--- config.mk ---
export PLATFORM = asap7
export DESIGN_NAME = alu_div_unit
export DESIGN_NICKNAME = d
export VERILOG_FILES = /design/src/rtl/alu_div_unit_pkg.sv /design/src/rtl/alu_div_unit_div_step.sv /design/src/rtl/alu_div_unit.sv
export SDC_FILE = /design/constraint.sdc
export NUM_CORES = 1
export LEC_CHECK = 0
export BUFFER_PORTS_ARGS = -buffer_cell BUFx2_ASAP7_75t_R
export CAP_MARGIN = 0
export CORE_UTILIZATION = 50
export CORNER = BC
export CTS_CLUSTER_SIZE = 10
export DETAILED_ROUTE_END_ITERATION = 10
export GPL_TIMING_DRIVEN = 0
export PLACE_DENSITY = 0.73
export SETUP_SLACK_MARGIN = 20.0
export SLEW_MARGIN = 10
export SYNTH_ARGS = -nofsm -noshare
export SYNTH_HDL_FRONTEND = slang
export SYNTH_SLANG_ARGS = --single-unit
--- constraint.sdc ---
# times in ps, capacitances in fF
create_clock -name clk -period 350 [get_ports clk]
set_input_delay 35 -clock clk [delete_from_list [all_inputs] [get_ports clk]]
set_output_delay 35 -clock clk [all_outputs]
set_load 1 [all_outputs]
--- src/rtl/alu_div_unit_pkg.sv ---
// Shared constants and types for the EX-stage multi-cycle divider.
// ALU op codes and RV32M funct3 encodings live here for reuse.
package alu_div_unit_pkg;

  localparam logic [4:0] ALU_ADD  = 5'd0;
  localparam logic [4:0] ALU_SUB  = 5'd1;
  localparam logic [4:0] ALU_AND  = 5'd2;
  localparam logic [4:0] ALU_OR   = 5'd3;
  localparam logic [4:0] ALU_XOR  = 5'd4;
  localparam logic [4:0] ALU_DIV  = 5'd16;
  localparam logic [4:0] ALU_DIVU = 5'd17;
  localparam logic [4:0] ALU_REM  = 5'd18;
  localparam logic [4:0] ALU_REMU = 5'd19;

  localparam logic [2:0] F3_DIV  = 3'b100;
  localparam logic [2:0] F3_DIVU = 3'b101;
  localparam logic [2:0] F3_REM  = 3'b110;
  localparam logic [2:0] F3_REMU = 3'b111;

  localparam int DIV_ITERS = 32;

  typedef enum logic [1:0] {
    S_IDLE = 2'd0,
    S_CALC = 2'd1,
    S_FIX  = 2'd2,
    S_DONE = 2'd3
  } div_state_e;

  function automatic logic is_div_op(input logic [4:0] op);
    return (op == ALU_DIV) || (op == ALU_DIVU) ||
           (op == ALU_REM) || (op == ALU_REMU);
  endfunction

  function automatic logic is_signed_op(input logic [4:0] op);
    return (op == ALU_DIV) || (op == ALU_REM);
  endfunction

  function automatic logic is_rem_op(input logic [4:0] op);
    return (op == ALU_REM) || (op == ALU_REMU);
  endfunction

endpackage

--- src/rtl/alu_div_unit_div_step.sv ---
// One radix-2 restoring division step: shift in a dividend bit,
// trial-subtract the divisor, keep the difference when it fits.
module div_step #(
  parameter int XLEN = 32
) (
  input  logic [XLEN:0]   rem,
  input  logic            dvd_bit,
  input  logic [XLEN-1:0] dvs,
  output logic [XLEN:0]   rem_next,
  output logic            q_bit
);

  logic [XLEN+1:0] shifted;
  logic [XLEN:0]   diff;

  assign shifted  = {rem, dvd_bit};
  assign q_bit    = shifted >= {2'b00, dvs};
  assign diff     = shifted[XLEN:0] - {1'b0, dvs};
  assign rem_next = q_bit ? diff : shifted[XLEN:0];

endmodule

--- src/rtl/alu_div_unit.sv ---
// Multi-cycle RV32M divider (DIV/DIVU/REM/REMU) beside the EX ALU.
// Restoring division on magnitudes, then a sign-fixup cycle.
module alu_div_unit
  import alu_div_unit_pkg::*;
#(
  parameter int XLEN = 32
) (
  input  logic            clk,
  input  logic            rst,
  input  logic            start,
  input  logic [4:0]      op,
  input  logic [XLEN-1:0] a,
  input  logic [XLEN-1:0] b,
  input  logic            flush,
  output logic            busy,
  output logic            done,
  output logic [XLEN-1:0] result
);

  localparam logic [XLEN-1:0] INT_MIN = {1'b1, {(XLEN-1){1'b0}}};
  localparam logic [5:0]      LAST    = 6'(DIV_ITERS - 1);

  div_state_e      state, state_n;
  logic [4:0]      op_q;
  logic            q_neg, r_neg;
  logic [XLEN:0]   rem;
  logic [XLEN-1:0] quo, dvs;
  logic [5:0]      cnt;

  logic            accept, special;
  logic            a_neg, b_neg;
  logic [XLEN-1:0] a_mag, b_mag;
  logic [XLEN-1:0] spec_val, fix_val;
  logic [XLEN-1:0] q_fix, r_fix;
  logic [XLEN:0]   rem_n;
  logic            q_bit;

  assign accept = start && !flush && is_div_op(op) &&
                  (state == S_IDLE || state == S_DONE);

  assign a_neg = is_signed_op(op) && a[XLEN-1];
  assign b_neg = is_signed_op(op) && b[XLEN-1];
  assign a_mag = a_neg ? -a : a;
  assign b_mag = b_neg ? -b : b;

  // Zero divisor and signed overflow never enter CALC.
  assign special = (b == '0) ||
                   (is_signed_op(op) && a == INT_MIN && b == '1);

  always_comb begin
    spec_val = '0;
    if (b == '0)
      spec_val = is_rem_op(op) ? a : '1;
    else if (op == ALU_DIV)
      spec_val = INT_MIN;
  end

  div_step #(.XLEN(XLEN)) u_step (
    .rem      (rem),
    .dvd_bit  (quo[XLEN-1]),
    .dvs      (dvs),
    .rem_next (rem_n),
    .q_bit    (q_bit)
  );

  assign q_fix   = q_neg ? -quo : quo;
  assign r_fix   = r_neg ? -rem[XLEN-1:0] : rem[XLEN-1:0];
  assign fix_val = is_rem_op(op_q) ? r_fix : q_fix;

  always_comb begin
    state_n = state;
    unique case (state)
      S_IDLE, S_DONE: begin
        if (accept)
          state_n = special ? S_DONE : S_CALC;
        else
          state_n = S_IDLE;
      end
      S_CALC: if (cnt == LAST) state_n = S_FIX;
      S_FIX:  state_n = S_DONE;
      default: state_n = S_IDLE;
    endcase
    if (flush)
      state_n = S_IDLE;
  end

  always_ff @(posedge clk) begin
    if (rst) state <= S_IDLE;
    else     state <= state_n;
  end

  always_ff @(posedge clk) begin
    if (rst) begin
      op_q   <= '0;
      q_neg  <= 1'b0;
      r_neg  <= 1'b0;
      rem    <= '0;
      quo    <= '0;
      dvs    <= '0;
      cnt    <= '0;
      result <= '0;
    end else if (accept) begin
      op_q  <= op;
      q_neg <= a_neg ^ b_neg;
      r_neg <= a_neg;
      rem   <= '0;
      quo   <= a_mag;
      dvs   <= b_mag;
      cnt   <= '0;
      if (special)
        result <= spec_val;
    end else if (!flush && state == S_CALC) begin
      rem <= rem_n;
      quo <= {quo[XLEN-2:0], q_bit};
      cnt <= cnt + 6'd1;
    end else if (!flush && state == S_FIX) begin
      result <= fix_val;
    end
  end

  assign busy = (state == S_CALC) || (state == S_FIX);
  assign done = (state == S_DONE);

endmodule
==> summary.md, run 1 <==
| Metric | Value |
|---|---|
| Peak VDD IR | `0.00393 V` |
| Worst-Skew Late Latency | `66 ps` |
| Slew @ Worst Pin | `84.9 ps` |
| Number of hold violations in the final report | `0` |
| Status | `complete, no violations` |
| GRT Util Overall | `13.8%` |
| Worst hold-check path type | `input pin to register` |
| M3 Usage GRT | `27.9%` |
| Post-route clock period utilization | `98.7%` |
| Worst path arrival time | `401 ps` |
| Post-Syn Instances | `1533` |
| Critical-path cell list | `INVx1 > AND2x4 > FAx1 > MAJx2 > OA211x2 > OA21x2 > AND2x4 > OR3x2 > OA211x2 > OR2x2 > BUFx6f > BUFx6f > AND2x2 > XNOR2x2 > OA211x2` |
| PD cells | `9220 nW/µm²` |
| Worst-path clk slew | `15 ps` |
| Gpl congestion | `0.639` |
| Clk buf depth | `2` |
| Fraction of registers with async set/reset | `0%` |
| Clock H-tree levels | `4` |
| Antenna diodes | `0` |
| Number of sinks on the clock net | `143` |
| Period minus WS final | `346 ps` |
| Relative slew margins | `73.5%` |
| Critical path startpoint category | `register` |
| Nets@finish | `1783` |
| Most common cell after layout, fill and taps aside | `BUFx2` |
| P_leak | `163 nW` |
| Worst-path fanout max | `6` |
| Post-synthesis sequential area ratio | `22.7%` |
| Final Util | `57.7%` |
| Mapped cell area | `184 µm²` |
| Port buffer count | `104` |
| Routed WL per cell | `2.84 µm` |
| Commonest cells after routing, fill and taps aside | `225 x BUFx2, 147 x AO21x1, 140 x DFFHQNx1` |
| CP Capture Type | `register` |
| Global route overflow | `0` |
| Ports | `107` |
| Type of the worst setup path | `register to register` |
| Cts bufs inserted | `17` |
| Setup TNS | `0 ps` |
| Starting Density | `50.9%` |
| Most used flip-flop cell after synthesis | `DFFHQNx1` |
| Drt pass-1 iters | `4` |
| Share of layout cells above drive strength 1 | `49.6%` |
| Die area | `449 µm²` |
| First-pass GRT wire length | `7.71 mm` |
| Req. time, crit path | `406 ps` |
| Detailed-route wire length | `5.28 mm` |
| Vias | `15600` |
| Final Setup Violations | `0` |
| CTS tree | `built` |
| Mapped Nets | `1607` |
| Via density | `8.38` |
| Unrepaired setup endpoints after global routing | `yes` |
| Routing usage on M2 | `32.5%` |
| Post-DRT Antenna Nets | `0` |
| Detailed-placement wirelength estimate | `4.05 mm` |
| Largest delay share family, worst path | `simple AND/OR/NAND/NOR gates` |
| Synth Register Bits | `143` |
| GR Layer Usage M4 | `4.12%` |
| CP max-delay cell | `DFFHQNx1` |
| Row count | `70` |
| CP Buf/Inv Count | `3` |
| Initial drt markers | `382` |
| Peak per-stage delay on the critical path | `39 ps` |
| Vias in the first global route | `13700` |
| DRC violations left | `0` |
| Area of the core | `361 µm²` |
| Most used routing layer | `M2` |
| Die W | `21.2 µm` |
| Syn Area/Cell | `0.120 µm²` |
| Synth cell types | `37` |
| Slew Viols, Final | `0` |
| Max Cap Viol | `0` |
| P&R area growth vs syn | `13.2%` |
| Root Buffer | `BUFx4` |
| Yosys warning total | `1` |
| Pin count of the biggest net entering global routing | `17` |
| Height of the die | `21.2 µm` |
| Fmax | `2890 MHz` |
| Clk_skew | `5.68 ps` |
| Crit path top cell by count | `OA211x2` |
==> sequential cells by signal (all words and copies together) (netlist names) <==
name and flops:
cnt 6, dvs 32, op_q 4, q_neg 1
quo 32, r_neg 1, rem 33, result 32
state 2
==> worst reg2reg max path: stages, from the launching register on <==
cell and delay [ps]:
DFFHQNx1 39, INVx1 13, AND2x4 17, FAx1 20
MAJx2 30, OA211x2 24, OA21x2 21, AND2x4 16
OR3x2 24, OA211x2 27, OR2x2 19, BUFx6f 16
BUFx6f 16, AND2x2 17, XNOR2x2 19, OA211x2 18
==> logic make-up (layout without fill, tap and decap cells) <==
family                     after synthesis  after routing  share of synthesized area, %
and+or+nand+nor                        521            521                          25.7
AOI/OAI and AO/OA                      443            443                          27.0
buffers and inverters                  220            409                          7.03
xor gates and xnor gates               183            183                          15.9
DFF                                    143            143                          22.7
adders and majority gates               23             23                          1.68
==> cell usage after synthesis, types with 33 or more instances <==
master / number / area share (%)
AND3x1: 94 / 4.5
AOI211x1: 33 / 3.1
OAI21x1: 35 / 2.2
OR2x2: 36 / 1.7
DFFHQNx1: 143 / 23
AO21x1: 148 / 7.0
OR3x1: 77 / 3.7
NAND2x1: 93 / 4.4
INVx1: 111 / 2.6
BUFx2: 104 / 4.1
XOR2x2: 53 / 4.6
NOR2x1: 40 / 1.9
XNOR2x2: 130 / 11
OA211x2: 119 / 7.5
OA21x2: 59 / 3.3
AND2x2: 112 / 5.3
==> routing by layer <==
layer  wire [µm]  up-vias
M6             0        2
M7             0        -
M2          1920     8492
M5           109        2
M1             -     5739
M3          2540     1250
M4           708      112
==> per-stage QoR <==
step	power [mW]	hold slack [ps]	instance area [µm²]	worst slack, ps	std cells
3_5_place_dp	1.14	40.2	197	-51.6	1777
4_1_cts	1.89	0.0148	207	11.6	1847
6_report	1.92	1.92	208	4.43	1862
3_3_place_gp	1.13	40.4	197	-48.8	1777
5_1_grt	1.95	0.272	208	1.98	1862
2_1_floorplan	1.05	37.4	185	0.156	1533
==> what timing repair did <==
item                       CTS  global route
pin swaps                    9             9
hold endpoints to repair    23             3
gates resized for setup     21             8
setup buffers               12            12
setup endpoints to repair   50            48
cloned                       1             0
hold buffers                25             3
==> power by group <==
| group | switching, mW | internal, mW |
|---|---|---|
| registers | 0.0109 | 0.628 |
| clock network | 0.287 | 0.454 |
| logic | 0.240 | 0.301 |
| total | 0.538 | 1.38 |
==> final cells by class <==
type | count | area, µm²
repair buffers | 157 | 12.0
clock buffers | 24 | 5.42
clock inverters | 8 | 0.700
inverters | 111 | 4.88
fillers | 1954 | 153
well taps | 140 | 4.08
flip-flops and latches | 143 | 41.7
plain buffers | 109 | 8.81
multi-input cells | 1170 | 131
==> final timing paths <==
kind             start   endpoint  slack [ps]  cells after the start
max             dvs[0]     rem[6]           4                     15
min              a[22]    quo[22]           2                      3
max reg2reg     dvs[0]     rem[6]           4                     15
min reg2reg  result[9]  result[9]          41                      1
No activity file was read; power rests on OpenSTA's default activity.
==> inputs of run 2 (changes only) <==
Settings changed: RECOVER_POWER set to 100.
==> run 2 against run 1 <==
Effect of this change:
- combinational power shrank 1%
- non-clock buffer count stayed put
- total power is 0.31% lower
- setup slack lost 3.0 ps
- critical path depth is the same
- sequential power barely moved
- register-to-register slack got worse by 3 ps
- largest cell class unchanged
==> summary.md, run 2 (synthesized netlist as in run 1, its figures left out) <==
| Metric | Value |
|---|---|
| Status | `complete, no violations` |
| Worst-path fanout max | `9` |
| P&R area growth vs syn | `13.0%` |
| Hold depth | `3` |
| Most flops, register | `rem` |
| Fmax | `2870 MHz` |
| Unrepaired setup endpoints after global routing | `yes` |
| Vias in the first global route | `13700` |
| Nets@finish | `1783` |
| Most common cell after layout, fill and taps aside | `BUFx2` |
| Number of hold violations in the final report | `0` |
| Hold Crit Endpoint | `quo[22]` |
| Max Cap Viol | `0` |
| PD cells | `9210 nW/µm²` |
| Vias | `15700` |
| Cts bufs inserted | `17` |
| Global route overflow | `0` |
| Antenna diodes | `0` |
| Number of sinks on the clock net | `143` |
| Reg2reg path depth | `15` |
| GRT Util Overall | `13.8%` |
| Port buffer count | `104` |
| Post-route clock period utilization | `99.6%` |
| Slew @ Worst Pin | `84.7 ps` |
| P_int | `1.38 mW` |
| Post-DRT Antenna Nets | `0` |
| Die area | `449 µm²` |
| CTS tree | `built` |
| P_leak | `162 nW` |
| Clk buf depth | `2` |
| Hold path start | `a[22]` |
| Reg2Reg Setup Slack | `1 ps` |
| Initial drt markers | `378` |
| Clk network pwr share | `38.7%` |
| Peak VDD IR | `0.00392 V` |
| Period minus WS final | `349 ps` |
| Commonest cells after routing, fill and taps aside | `235 x BUFx2, 147 x AO21x1, 140 x DFFHQNx1` |
| Final Setup Violations | `0` |
| Flip-flop count of the largest register after layout | `33` |
| Worst-path clk slew | `15 ps` |
| Routed WL per cell | `2.84 µm` |
| Slew Viols, Final | `0` |
| Drt pass-1 iters | `4` |
| Clk_skew | `5.88 ps` |
| Detailed-placement wirelength estimate | `4.05 mm` |
| Post-Place Setup Slack | `-51.6 ps` |
| Critical path startpoint category | `register` |
| Root Buffer | `BUFx4` |
| DRC violations left | `0` |
| Area of the core | `361 µm²` |
| Reg2reg start | `dvs[0]` |
| Via density | `8.42` |
| Reg2reg end | `rem[31]` |
| Sw frac | `28.1%` |
| CP Capture Type | `register` |
| Total power | `1.91 mW` |
| Clock H-tree levels | `4` |
| Comb pwr share | `27.9%` |
| Design Area, Final | `208 µm²` |
| Fill count | `1966` |
| First-pass GRT wire length | `7.71 mm` |
| Register Area | `41.7 µm²` |
| Final hold slack | `1.64 ps` |
| Placed cell area | `197 µm²` |
| Relative slew margins | `73.5%` |
| Type of the worst setup path | `register to register` |
| Die W | `21.2 µm` |
| Row count | `70` |
| Worst path arrival time | `407 ps` |
| Footprint of the multi-input gates | `131 µm²` |
| Gpl congestion | `0.639` |
| Pin count of the biggest net entering global routing | `17` |
| Ports | `107` |
| Share of layout cells above drive strength 1 | `49.4%` |
| Req. time, crit path | `408 ps` |
| Worst-Skew Late Latency | `67 ps` |
| Sw power | `0.538 mW` |
| Starting Density | `50.9%` |
| Worst hold-check path type | `input pin to register` |
| Sequential share of power | `33.3%` |
| Detailed-route wire length | `5.29 mm` |
| Height of the die | `21.2 µm` |
| Setup ws final | `1.41 ps` |
[run 2: changes by cell type in the layout (fill, tap and decap cells not counted)]
cell,previous run,this run
BUFx2,225,235
OR3x1,76,78
AND3x2,1,0
AND2x2,103,105
AND2x4,10,8
AND3x1,93,94
OR3x2,3,1
BUFx3,32,24
BUFx6f,7,5
[run 2: worst max path at each step]
stage            start    endpoint  cells past startpoint
6_report        dvs[0]     rem[31]                     15
5_1_grt         dvs[0]      rem[8]                     15
4_1_cts        quo[31]     rem[30]                     15
3_5_place_dp      b[0]   result[3]                     12
3_3_place_gp      b[0]   result[5]                     12
2_1_floorplan     b[0]  result[12]                     11
[run 2: final cells by class]
| type | count | share of cell area (%) |
|---|---|---|
| inverter | 111 | 2.35 |
| tap | 140 | 1.96 |
| timing repair buffer | 157 | 5.73 |
| sequential | 143 | 20.1 |
| clock inverter | 8 | 0.337 |
| buffer | 109 | 4.14 |
| clock buffer | 24 | 2.61 |
| multi-input combinational | 1170 | 62.8 |
[run 2: stage by stage]
step           std cells  utilization [%]  setup TNS [ps]
2_1_floorplan       1533                -               0
4_1_cts             1847             57.3               0
5_1_grt             1862             57.5               0
3_3_place_gp        1777             54.5           -1760
6_report            1862             57.5               0
3_5_place_dp        1777             54.5           -1891
[run 2: repair_timing]
action,4_1_cts,5_1_grt
gates cloned,1,0
setup endpoints to repair,50,48
setup buffers,12,12
hold endpoints to repair,23,3
pin swaps,9,9
resized for setup,21,8
hold buffers,25,3
[run 2: power groups by stage]
stage          logic (mW)  clock network [mW]  registers (mW)
6_report            0.535               0.741           0.638
5_1_grt             0.547               0.760           0.638
4_1_cts             0.514               0.738           0.639
3_5_place_dp        0.478                   0           0.658
3_3_place_gp        0.475                   0           0.658
2_1_floorplan       0.398                   0           0.656
[run 2: critical path, cell delays in order, from the launching register on]
cell and delay (ps):
DFFHQNx1 39, INVx1 13, AND2x4 16, FAx1 20
MAJx2 29, OA211x2 24, OA21x2 19, AND2x2 17
OR3x2 25, OA211x2 26, BUFx2 16, NOR2x1 9
BUFx2 25, AO21x2 21, AND4x1 23, OR3x1 13
[run 2: metal layers]
metal	vias to the layer above	routed length (µm)	global-route usage, %
M6	0	1	0
M3	1250	2550	27.9
M2	8591	1930	32.5
M1	5739	-	-
M5	2	105	2.40
M4	100	702	4.12
M7	-	0	0
